<file path="src/rtl/fetch_stage.sv">
// -----------------------------------------------------------------------------
// fetch_stage
//
// Instruction-fetch front end of the pipelined 8-bit core. It owns the program
// counter, selects the next PC, and holds the IF/ID pipeline register that
// feeds the decode stage. Fetching stops on a halt-flagged word and resumes
// only on a redirect or reset.
//
// Ports:
//   clk, rst        rising-edge clock, synchronous active-high reset
//   inst_addr       instruction memory address (registered PC)
//   inst_data       instruction word read combinationally at inst_addr
//   inst_halt       memory flags inst_data as a halt instruction
//   if_id_wr        1 = advance, 0 = stall (hold PC, IF/ID, state, count)
//   branch_taken / branch_target   branch redirect (lowest priority)
//   jmp / jmp_target               direct jump redirect
//   ret / ret_target               stack return redirect (highest priority)
//   id_pc_plus1     IF/ID: fetched PC + 1 (0 for a bubble)
//   id_instruction  IF/ID: fetched word, NOP_WORD for a bubble
//   id_valid        IF/ID holds a real instruction
//   halted          fetch stopped on a halt instruction
//   fetch_count     number of valid words written into IF/ID (wraps)
// -----------------------------------------------------------------------------
module fetch_stage #(
    parameter int unsigned                PC_WIDTH   = 12,
    parameter int unsigned                INST_WIDTH = 19,
    parameter logic [PC_WIDTH-1:0]        RESET_PC   = '0,
    parameter logic [INST_WIDTH-1:0]      NOP_WORD   = '0
) (
    input  logic                  clk,
    input  logic                  rst,
    output logic [PC_WIDTH-1:0]   inst_addr,
    input  logic [INST_WIDTH-1:0] inst_data,
    input  logic                  inst_halt,
    input  logic                  if_id_wr,
    input  logic                  branch_taken,
    input  logic [PC_WIDTH-1:0]   branch_target,
    input  logic                  jmp,
    input  logic [PC_WIDTH-1:0]   jmp_target,
    input  logic                  ret,
    input  logic [PC_WIDTH-1:0]   ret_target,
    output logic [PC_WIDTH-1:0]   id_pc_plus1,
    output logic [INST_WIDTH-1:0] id_instruction,
    output logic                  id_valid,
    output logic                  halted,
    output logic [15:0]           fetch_count
);

    typedef enum logic {
        ST_FETCH  = 1'b0,
        ST_HALTED = 1'b1
    } state_e;

    localparam logic [PC_WIDTH-1:0] PC_ONE    = PC_WIDTH'(1);
    localparam logic [15:0]         COUNT_ONE = 16'd1;

    state_e                  state_q, state_d;
    logic [PC_WIDTH-1:0]     pc_q, pc_d;
    logic [PC_WIDTH-1:0]     id_pc_plus1_q, id_pc_plus1_d;
    logic [INST_WIDTH-1:0]   id_instruction_q, id_instruction_d;
    logic                    id_valid_q, id_valid_d;
    logic [15:0]             fetch_count_q, fetch_count_d;

    logic                    redirect;
    logic [PC_WIDTH-1:0]     redirect_target;
    logic [PC_WIDTH-1:0]     pc_plus1;

    assign redirect = ret | jmp | branch_taken;
    assign pc_plus1 = pc_q + PC_ONE;

    always_comb begin
        redirect_target = branch_target;
        if (ret) begin
            redirect_target = ret_target;
        end else if (jmp) begin
            redirect_target = jmp_target;
        end
    end

    always_comb begin
        state_d          = state_q;
        pc_d             = pc_q;
        id_pc_plus1_d    = id_pc_plus1_q;
        id_instruction_d = id_instruction_q;
        id_valid_d       = id_valid_q;
        fetch_count_d    = fetch_count_q;

        if (redirect) begin
            // A redirect beats a stall and any same-cycle halt: the word at
            // the old PC is wrong-path, so it never reaches IF/ID.
            pc_d             = redirect_target;
            id_pc_plus1_d    = '0;
            id_instruction_d = NOP_WORD;
            id_valid_d       = 1'b0;
            state_d          = ST_FETCH;
        end else if (if_id_wr) begin
            unique case (state_q)
                ST_FETCH: begin
                    id_pc_plus1_d    = pc_plus1;
                    id_instruction_d = inst_data;
                    id_valid_d       = 1'b1;
                    fetch_count_d    = fetch_count_q + COUNT_ONE;
                    if (inst_halt) begin
                        state_d = ST_HALTED;
                    end else begin
                        pc_d = pc_plus1;
                    end
                end
                ST_HALTED: begin
                    id_pc_plus1_d    = '0;
                    id_instruction_d = NOP_WORD;
                    id_valid_d       = 1'b0;
                end
                default: begin
                    state_d = ST_FETCH;
                end
            endcase
        end
    end

    always_ff @(posedge clk) begin
        if (rst) begin
            state_q          <= ST_FETCH;
            pc_q             <= RESET_PC;
            id_pc_plus1_q    <= '0;
            id_instruction_q <= NOP_WORD;
            id_valid_q       <= 1'b0;
            fetch_count_q    <= '0;
        end else begin
            state_q          <= state_d;
            pc_q             <= pc_d;
            id_pc_plus1_q    <= id_pc_plus1_d;
            id_instruction_q <= id_instruction_d;
            id_valid_q       <= id_valid_d;
            fetch_count_q    <= fetch_count_d;
        end
    end

    assign inst_addr      = pc_q;
    assign id_pc_plus1    = id_pc_plus1_q;
    assign id_instruction = id_instruction_q;
    assign id_valid       = id_valid_q;
    assign halted         = (state_q == ST_HALTED);
    assign fetch_count    = fetch_count_q;

endmodule
</file>
<file path="config.mk">
export PLATFORM = asap7
export DESIGN_NAME = fetch_stage
export DESIGN_NICKNAME = d
export VERILOG_FILES = /design/src/rtl/fetch_stage.sv
export SDC_FILE = /design/constraint.sdc
export NUM_CORES = 1
export LEC_CHECK = 0
export ABC_AREA = 1
export BUFFER_PORTS_ARGS = -buffer_cell BUFx2_ASAP7_75t_R
export CORE_ASPECT_RATIO = 0.8
export CORE_MARGIN = 1
export CORE_UTILIZATION = 49
export CORNER = TC
export CTS_CLUSTER_DIAMETER = 8
export DETAILED_ROUTE_END_ITERATION = 10
export MAX_ROUTING_LAYER = M5
export PLACE_DENSITY = 0.86
export SLEW_MARGIN = 5
export SYNTH_ARGS = -nofsm -noshare
export SYNTH_HDL_FRONTEND = slang
export SYNTH_SLANG_ARGS = --single-unit
</file>
<file path="constraint.sdc">
# times in ps, capacitances in fF
create_clock -name clk -period 260 [get_ports clk]
set_input_delay 39 -clock clk [delete_from_list [all_inputs] [get_ports clk]]
set_output_delay 39 -clock clk [all_outputs]
set_load 1 [all_outputs]
</file>
==> results.md, run 1 <==
- Outcome: finished clean
- GPL Wtd Cong: 0.6125
- Syn Inst Count: 409
- Reg clk slew, reported paths: 23 ps
- Worst-Margin Slew: 73.14 ps
- Sw Pwr: 169.6 uW
- DR pass1 iterations: 3
- Boundary pin count: 123
- Tcrit/Tclk final: 96.34%
- Logic pwr share: 16.5%
- # setup viols final: 0
- Largest net degree at the start of global routing: 28
- Critical path class: reg -> reg
- Vias in the first global route: 3765
- Initial Util: 49.68%
- Post-DRT Antenna Nets: 0
- Reg area: 17.79 um^2
- Total track usage: 11.80%
- Fin crit period: 250.5 ps
- Cell-internal power: 457.6 uW
- RSZ-0062 raised after global routing: no
- CTS H-Tree Depth: 3
- Routed len/inst: 1.704 um
- Worst setup SP type: flop
- Reg2reg setup slack: 10 ps
- Clock skew: 5.102 ps
- Yosys warnings: 1
- Syn-to-layout area delta: 26.07%
- Critical Path Sink Type: flop
- Slew HR: 77.14%
- Via density: 6.203
- Delay-heaviest family, CP: simple AND/OR/NAND/NOR gates
- Inserted Clock Buffers: 9
- Total Die Area: 146.0 um^2
- Hold Crit Depth: 3
- Hold Path Sink: id_instruction[11]
- Nets: 606
- Clock power frac: 37.5%
- Finished Layout Cells: 615
- Highest net fanout along the worst path: 5
- DP Cell Count: 595
- Reg2Reg Launch Point: fetch_count[0]
- R2R Path End: fetch_count[14]
- Die W: 13.26 um
- Slowest CP cell: DFFHQNx1
- CORE AREA: 100.1 um^2
- Bufs and invs on worst path: 2
- Hold crit path type: in -> reg
- Area after DPL: 60.35 um^2
- Fin Hold WS: 10.40 ps
- Syn nets: 471
- Number of fill cells: 497
- CTS max path bufs: 2
- Dpl hpwl: 863.5 um
- Final Instance Area: 62.68 um^2
- LEAKAGE: 0.05657 uW
- Chip Height: 11.01 um
- Worst EP arrival: 307 ps
- Final hold vios: 0
- Initial DRC Count: 100
- Clock root buffer: BUFx4
- Slowest stage delay, CP: 64 ps
- CP cell instances: NOR2x1 > NAND2x1 > INVx2 > NAND3x2 > NOR2x2 > BUFx3 > AOI21x1 > NOR2x2
- TritonCTS clock tree: built
- Commonest non-fill, non-tap cells in the layout: BUFx2, INVx1, DFFHQNx1
- Max_cap viols: 0
- Number of remaining DRC errors: 0
- Crit path top cell by count: NOR2x2
- Required time of the critical path: 317 ps
- Cell Area, Synth: 49.72 um^2
- Fmax: 3992 MHz
- Total Wirelength: 1.048 mm
- PortBufs: 122
- Worst skew pair latency: 63 ps
- Worst hold start: inst_data[11]
- Slew Viols, Final: 0
- Peak supply drop: 4559 uV
- # hold bufs at CTS: 0
- Share of cells above drive strength 1: 46.45%
- PwrDens: 10010 nW/um^2
- Syn Area/Cell: 0.1216 um^2
- CTS Sinks: 61
- Count of cell types in the netlist: 33
- Sequential share of the synthesized area: 35.78%
- Cells on worst reg2reg path: 8
- Cell Rows: 33
- Switching share of total power: 27.04%
- Setup TNS: 0 ps
- First-pass GRT wire length: 1.722 mm
- Commonest non-fill, non-tap cell in the layout: BUFx2
- FF+latch count, synth: 61
- ANT cells: 0
- Tot Pwr: 627.2 uW
- Vias post-DR: 3815
- Global route overflow: 0
- Part of the power in registers: 46.0%
- Multi-input gate area: 26.61 um^2
-- worst min-delay path, delay by kind of cell --
| kind | cells | cell delay (ps) |
|---|---|---|
| and+or+nand+nor | 1 | 18 |
| buffers and inverters | 1 | 14 |
| AOI/OAI and AO/OA | 1 | 17 |
-- flip-flops by register name, summed over array words and instances, names as in the netlist --
signal,cells
halted,1
fetch_count,16
id_instruction,19
id_pc_plus1,12
id_valid,1
inst_addr,12
-- Yosys cell counts --
cell / number / area, um^2
INVx1: 74 / 3.237
DFFHQNx1: 61 / 17.79
AND2x2: 38 / 3.324
NAND2x1: 30 / 2.624
AO21x1: 29 / 2.537
AO22x1: 23 / 3.018
NOR2x1: 23 / 2.012
AOI21x1: 22 / 2.566
BUFx2: 13 / 0.9477
AND3x1: 11 / 0.9623
OA21x2: 11 / 1.123
OAI21x1: 9 / 1.050
NOR2x2: 8 / 1.166
XOR2x2: 8 / 1.283
OA211x2: 7 / 0.8165
AO21x2: 4 / 0.4082
INVx2: 4 / 0.2333
OA22x2: 4 / 0.5832
OR2x2: 4 / 0.3499
BUFx6f: 3 / 0.4374
NAND2x2: 3 / 0.4374
NAND3x1: 3 / 0.4811
NOR3x1: 3 / 0.4811
OAI22x1: 3 / 0.4374
BUFx3: 2 / 0.1750
INVx4: 2 / 0.1750
AND2x4: 1 / 0.1458
AOI211x1: 1 / 0.1750
AOI22x1: 1 / 0.1458
BUFx4f: 1 / 0.1166
NAND3x2: 1 / 0.2916
OR3x1: 1 / 0.08748
OR4x1: 1 / 0.1021
-- per-layer routing --
layer / global-route usage, % / wire length (um)
M5: 4.048 / 62
M7: - / 0
M4: 3.141 / 97
M3: 16.90 / 457
M6: - / 0
M2: 20.40 / 431
-- layout make-up --
cell class                      instances  share of cell area (%)
Multi-Input combinational cell        249                   42.45
Sequential cell                        61                   28.38
Timing Repair Buffer                  143                   17.12
Inverter                               80                   5.839
Tap cell                               66                   3.070
Clock buffer                           12                   2.442
Clock inverter                          4                  0.6978
-- worst max path at each step --
stage | start | to | cells after the start
6_report | fetch_count[0] | fetch_count[14] | 8
5_1_grt | fetch_count[0] | fetch_count[14] | 8
4_1_cts | fetch_count[5] | fetch_count[13] | 8
3_5_place_dp | fetch_count[5] | fetch_count[13] | 8
3_3_place_gp | fetch_count[5] | fetch_count[13] | 8
2_1_floorplan | inst_addr[0] | id_pc_plus1[8] | 7
-- stage by stage --
stage,setup WS [ps],util (%)
3_3_place_gp,16.62,60.30
2_1_floorplan,14.74,-
4_1_cts,4.017,62.27
3_5_place_dp,10.03,60.30
6_report,9.514,62.63
5_1_grt,1.905,62.63
-- kinds of logic (layout without fill, tap and decap cells) --
kind of cell | after synthesis | in the layout | share of synthesized area [%]
xor gates and xnor gates | 8 | 8 | 2.581
buffers and inverters | 99 | 239 | 10.70
AOI/OAI and AO/OA | 114 | 114 | 25.87
and+or+nand+nor | 127 | 127 | 25.07
DFF | 61 | 61 | 35.78
-- repair_timing --
item | 4_1_cts | 5_1_grt
setup buffers | 0 | 4
setup endpoints to repair | 0 | 5
resized for setup | 0 | 1
-- power by group through the flow --
stage | registers (uW) | logic [uW] | clock network (uW)
CTS | 289 | 104 | 237
global route | 289 | 109 | 247
detailed placement | 300 | 104 | 0
global placement | 300 | 102 | 0
finish | 289 | 104 | 235
floorplan | 300 | 72.0 | 0
Note: power is estimated with default switching activity, not from simulation.
==> run 2: changes to the inputs <==
CORE_ASPECT_RATIO = 1.5   (was 0.8)
CORE_UTILIZATION = 45   (was 49)
PLACE_DENSITY = 0.81   (was 0.86)
SETUP_SLACK_MARGIN = 15.0   (was not set)
==> run 2 against run 1 <==
Against the previous run:
- die area up 7.8%
- global-route usage fell by 0.68 points
- cell count is 5.0% higher
- first-iteration DRC count down 53%
- critical path type unchanged
- largest cell class unchanged
- highest routed layer unchanged
==> results.md, run 2 (synthesized netlist as in run 1, its figures left out) <==
- Fmax: 4259 MHz (+6.7%)
- Reg2Reg Launch Point: inst_addr[3]
- Initial DRC Count: 47 (-53%)
- Total Die Area: 157.4 um^2 (+7.8%)
- Setup TNS: 0 ps (unchanged)
- Dpl hpwl: 874 um (+1.2%)
- Total Wirelength: 1.073 mm (+2.4%)
- Post-DRT Antenna Nets: 0 (unchanged)
- Final hold vios: 0 (unchanged)
- Max reg flops: 19 (unchanged)
- Critical path class: reg -> reg
- First-pass GRT wire length: 1.734 mm (+0.70%)
- Fin crit period: 234.8 ps (-15.68 ps)
- Commonest non-fill, non-tap cell in the layout: BUFx2
- Peak supply drop: 3426 uV (-25%)
- CORE AREA: 108.3 um^2 (+8.2%)
- Vias post-DR: 3772 (-1.1%)
- Boundary pin count: 123 (unchanged)
- Via density: 5.839 (-5.9%)
- Max_cap viols: 0 (unchanged)
- PwrDens: 9563 nW/um^2 (-4.4%)
- # setup viols final: 0 (unchanged)
- M3 WL: 526 um (+15%)
- GPL Wtd Cong: 0.5811 (-5.1%)
- R2R Path End: id_pc_plus1[8]
- Highest net fanout along the worst path: 4 (-1)
- Worst-Margin Slew: 75.60 ps (+2.467 ps)
- Cells on worst reg2reg path: 7 (-1)
- Global route overflow: 0 (unchanged)
- CTS max path bufs: 2 (unchanged)
- M2 wire length: 399 um (-7.4%)
- Worst hold start: rst
- Tcrit/Tclk final: 90.31% (-6.0 points)
- Worst setup SP type: flop
- Hold Path Sink: fetch_count[15]
- Nets: 609 (+0.50%)
- ANT cells: 0 (unchanged)
- Number of remaining DRC errors: 0 (unchanged)
- Inserted Clock Buffers: 9 (unchanged)
- TritonCTS clock tree: built
- RSZ-0062 raised after global routing: no
- # hold bufs at CTS: 0 (unchanged)
- DR pass1 iterations: 2 (-1)
- Clock root buffer: BUFx4
- M4 wire length: 84 um (-13%)
- Reg clk slew, reported paths: 20 ps (-3 ps)
- LEAKAGE: 0.05727 uW (+1.2%)
- Routed len/inst: 1.661 um (-2.5%)
- Outcome: finished clean
- Hold Crit Depth: 2 (-1)
- DR top layer: M5
- Required time of the critical path: 308 ps (-8 ps)
- Clock skew: 3.744 ps (-1.359 ps)
- CTS H-Tree Depth: 3 (unchanged)
- Initial Util: 45.92% (-3.8 points)
- Vias in the first global route: 3763 (-0.053%)
- CTS Sinks: 61 (unchanged)
- Worst skew pair latency: 62 ps (about the same)
- Worst EP arrival: 283 ps (-24 ps)
- Reg2reg setup slack: 25 ps (+16 ps)
- Critical Path Sink Type: flop
- Cell Rows: 47 (+42%)
- Utilization after layout: 58.86% (-3.8 points)
- Chip Height: 14.87 um (+35%)
- Commonest non-fill, non-tap cells in the layout: BUFx2, INVx1, DFFHQNx1
- Die W: 10.58 um (-20%)
- Slew Viols, Final: 0 (unchanged)
- PortBufs: 122 (unchanged)
- Slew HR: 76.37% (-0.77 points)
- Syn-to-layout area delta: 28.18%
- Total track usage: 11.11% (-0.68 points)
- Hold crit path type: in -> reg
- Share of cells above drive strength 1: 46.74% (+0.29 points)
- Worst Setup SP: inst_addr[3]
- Largest net degree at the start of global routing: 32 (+14%)
run 2: cell types whose count changed in the layout (fill, tap and decap cells not counted), sizes merged:
cell | before | now
INV | 84 | 82
BUF | 155 | 160
run 2: per-stage QoR:
stage	power [uW]	instance area (um^2)	instances	hold slack, ps	worst slack [ps]
2_1_floorplan	372.4	49.72	409	55.54	16.06
3_3_place_gp	402.9	61.37	624	57.20	13.56
3_5_place_dp	404.0	61.37	624	58.66	6.506
4_1_cts	612.2	63.50	644	4.457	20.68
5_1_grt	626.3	63.73	646	2.696	15.16
6_report	609.4	63.73	646	5.836	25.19
run 2: power breakdown:
part,internal [uW],leakage (uW),switching [uW]
sequential,284,0.0135,5.05
clock,115,0.00218,102
combinational,53.6,0.0416,49.9
total,453,0.0573,157
run 2: worst max path at each step:
stage / to / slack [ps] / cells past startpoint
2_1_floorplan: fetch_count[11] / 16 / 7
3_3_place_gp: fetch_count[13] / 14 / 8
3_5_place_dp: fetch_count[13] / 7 / 8
4_1_cts: fetch_count[13] / 21 / 8
5_1_grt: fetch_count[13] / 15 / 8
6_report: id_pc_plus1[8] / 25 / 7
run 2: metal layers:
metal	global-route usage, %	vias to the layer above
M1	-	1580
M4	2.933	74
M3	17.18	203
M6	-	0
M7	-	-
M5	3.930	0
M2	17.58	1915
run 2: critical path, cell delays in order (launching register included):
cell      delay, ps
DFFHQNx1         70
NOR2x1           24
NAND2x2          23
NOR2x2           24
NAND2x1          20
INVx1            16
OR3x1            33
AOI21x1          12
run 2: repair_timing:
item | CTS | global route
pin swaps | 1 | 1
setup buffers | 4 | 2
setup endpoints to repair | 5 | 3
resized for setup | 0 | 1
run 2: final cells by class:
| type | instances | area [um^2] |
|---|---|---|
| Clock buffer | 14 | 1.633 |
| Clock inverter | 2 | 0.1458 |
| Fill cell | 597 | 44.54 |
| Inverter | 80 | 3.645 |
| Multi-Input combinational cell | 249 | 26.67 |
| Sequential cell | 61 | 17.79 |
| Tap cell | 94 | 2.741 |
| Timing Repair Buffer | 146 | 11.11 |
==> run 3: changes to the inputs <==
clock period = 290 ps   (was 260 ps; I/O delays follow)
==> run 3 against run 2 <==
Against the previous run:
- worst hold slack improved by 3.0 ps
- count of clock-buffer cells in the layout rose by 2
- first-iteration DRC count fell by 23%
- combinational power fell by 13%
- clock power rose by 5%
- global-route usage fell by 0.065 points
- sequential power fell by 10%
- clock skew fell by 0.56 ps
- die area did not move
- via count fell by 2.0%
- worst setup slack improved by 4.3 ps
- largest cell class unchanged
==> results.md, run 3 (synthesized netlist as in run 1, its figures left out) <==
- Slew Viols, Final: 0 (unchanged)
- Cell Rows: 47 (unchanged)
- Sw Pwr: 137.0 uW (-13%)
- Utilization after layout: 58.09% (-0.77 points)
- Max reg flops: 19 (unchanged)
- Via density: 5.830 (-0.16%)
- Reg2reg setup slack: 30 ps (+4 ps)
- DP Cell Count: 618 (-0.96%)
- Cells on worst reg2reg path: 7 (unchanged)
- Slew HR: 58.83% (-18 points)
- Vias post-DR: 3696 (-2.0%)
- Worst Setup SP: fetch_count[5]
- CP Capture Point: fetch_count[11]
- Critical Path Sink Type: flop
- Die W: 10.58 um (unchanged)
- Crit path depth: 7 (unchanged)
- Logic pwr share: 15.7% (-1.3 points)
- Hold Crit Depth: 2 (unchanged)
- Routed len/inst: 1.653 um (-0.48%)
- CTS H-Tree Depth: 3 (unchanged)
- RSZ-0062 raised after global routing: no
- Largest net degree at the start of global routing: 33 (+3.1%)
- LEAKAGE: 0.05532 uW (-3.4%)
- Fin crit period: 260.5 ps (+25.69 ps)
- # Post-CTS Setup Buffers: 0 (-4)
- Chip Height: 14.87 um (unchanged)
- Clock root buffer: BUFx4
- Total track usage: 11.05% (-0.065 points)
- Reg area: 17.79 um^2 (unchanged)
- DR pass1 iterations: 2 (unchanged)
- Part of the power in registers: 44.9% (-2.6 points)
- Commonest non-fill, non-tap cell in the layout: BUFx2
- R2R Path End: fetch_count[11]
- Reg clk slew, reported paths: 20 ps (about the same)
- PwrDens: 9198 nW/um^2 (-3.8%)
- Critical path class: reg -> reg
- Number of remaining DRC errors: 0 (unchanged)
- Total Die Area: 157.4 um^2 (unchanged)
- Peak supply drop: 2438 uV (-29%)
- Switching share of total power: 23.68% (-2.1 points)
- TritonCTS clock tree: built
- Share of cells above drive strength 1: 45.37% (-1.4 points)
- Multi-input gate area: 26.61 um^2 (-0.22%)
- GPL Wtd Cong: 0.5747 (-1.1%)
- Fin Hold WS: 8.808 ps (+2.972 ps)
- Cell-internal power: 441.5 uW (-2.4%)
- Finished Layout Cells: 634 (-1.9%)
- Outcome: finished clean
- Reg2Reg Launch Point: fetch_count[5]
- Final hold vios: 0 (unchanged)
- PortBufs: 122 (unchanged)
- Clock power frac: 39.4% (+3.9 points)
- Initial DRC Count: 36 (-23%)
- Nets: 597 (-2.0%)
- Highest net fanout along the worst path: 9 (+5)
- Worst skew pair latency: 61 ps (about the same)
- Initial Util: 45.92% (unchanged)
- Worst-Margin Slew: 131.8 ps (+56.15 ps)
- Post-DRT Antenna Nets: 0 (unchanged)
- CTS max path bufs: 2 (unchanged)
- Fmax: 3839 MHz (-9.9%)
- First-pass GRT wire length: 1.712 mm (-1.3%)
- Clock skew: 3.181 ps (-0.5628 ps)
- Vias in the first global route: 3735 (-0.74%)
- Worst setup SP type: flop
- Dpl hpwl: 867.7 um (-0.72%)
- Tcrit/Tclk final: 89.83% (-0.48 points)
- Commonest non-fill, non-tap cells in the layout: BUFx2, INVx1, DFFHQNx1
- Worst EP arrival: 310 ps (+27 ps)
- Area after DPL: 60.73 um^2 (-1.0%)
- Max_cap viols: 0 (unchanged)
- Required time of the critical path: 340 ps (+31 ps)
- Cts repair resizes: 0 (unchanged)
- Crit path top cell by count: NOR2x2
- # hold bufs at CTS: 0 (unchanged)
- Number of fill cells: 577 (-3.4%)
- Delay-heaviest family, CP: simple AND/OR/NAND/NOR gates
- Setup TNS: 0 ps (unchanged)
- Global route overflow: 0 (unchanged)
- # setup viols final: 0 (unchanged)
- ANT cells: 0 (unchanged)
- CTS Sinks: 61 (unchanged)
- Hold crit path type: in -> reg
- Bufs and invs on worst path: 1 (unchanged)
- Total Wirelength: 1.048 mm (-2.3%)
- Inserted Clock Buffers: 9 (unchanged)
- Slowest stage delay, CP: 65 ps (-4 ps)
- Syn-to-layout area delta: 26.51%
- CP cell instances: NOR2x1 > NAND2x1 > INVx1 > NAND3x2 > NOR2x2 > AO21x2 > NOR2x2
- Final Instance Area: 62.90 um^2 (-1.3%)
- CORE AREA: 108.3 um^2 (unchanged)
- Slowest CP cell: DFFHQNx1
- Boundary pin count: 123 (unchanged)
## run 3: cell types whose count changed in the layout (fill, tap and decap cells not counted)
cell    previous run  this run
BUFx3             22        12
NOR2x2             9         8
NOR2x1            22        23
INVx3              2         0
BUFx2            123       122
BUFx10             2         5
BUFx6f             2         0
## run 3: worst min-delay path by stage
stage                    from              end  slack [ps]
3_3_place_gp   fetch_count[5]   fetch_count[5]          57
3_5_place_dp   fetch_count[5]   fetch_count[5]          58
5_1_grt                   rst  fetch_count[15]           7
6_report                  rst  fetch_count[15]           9
2_1_floorplan  fetch_count[5]   fetch_count[5]          56
4_1_cts                   rst  fetch_count[15]           8
## run 3: through the flow
stage	total power, uW	setup WS [ps]
global route	594.0	16.63
floorplan	333.9	44.74
finish	578.5	29.50
global placement	359.9	21.13
detailed placement	360.6	16.17
CTS	580.5	30.14
## run 3: layer usage
metal / GRT usage [%] / share of wire (%) / up-vias / wire, um
M3: 17.53 / 50 / 220 / 520
M6: - / 0 / 0 / 0
M4: 3.166 / 8.4 / 68 / 88
M5: 3.878 / 6.0 / 0 / 63
M1: - / - / 1556 / -
M2: 16.72 / 36 / 1852 / 375
M7: - / 0 / - / 0
## run 3: power by group through the flow
| stage | Sequential [uW] | Combinational (uW) | Clock [uW] |
|---|---|---|---|
| floorplan | 269 | 64.6 | 0 |
| global placement | 269 | 90.4 | 0 |
| detailed placement | 270 | 91.1 | 0 |
| CTS | 260 | 91.5 | 229 |
| global route | 260 | 95.8 | 239 |
| finish | 260 | 90.8 | 228 |
## run 3: final cells by class
| type | instances | area share (%) |
|---|---|---|
| clock buffers | 16 | 3.454 |
| multi-input cells | 249 | 42.30 |
| inverters | 80 | 5.795 |
| flip-flops and latches | 61 | 28.28 |
| well taps | 94 | 4.358 |
| repair buffers | 134 | 15.81 |
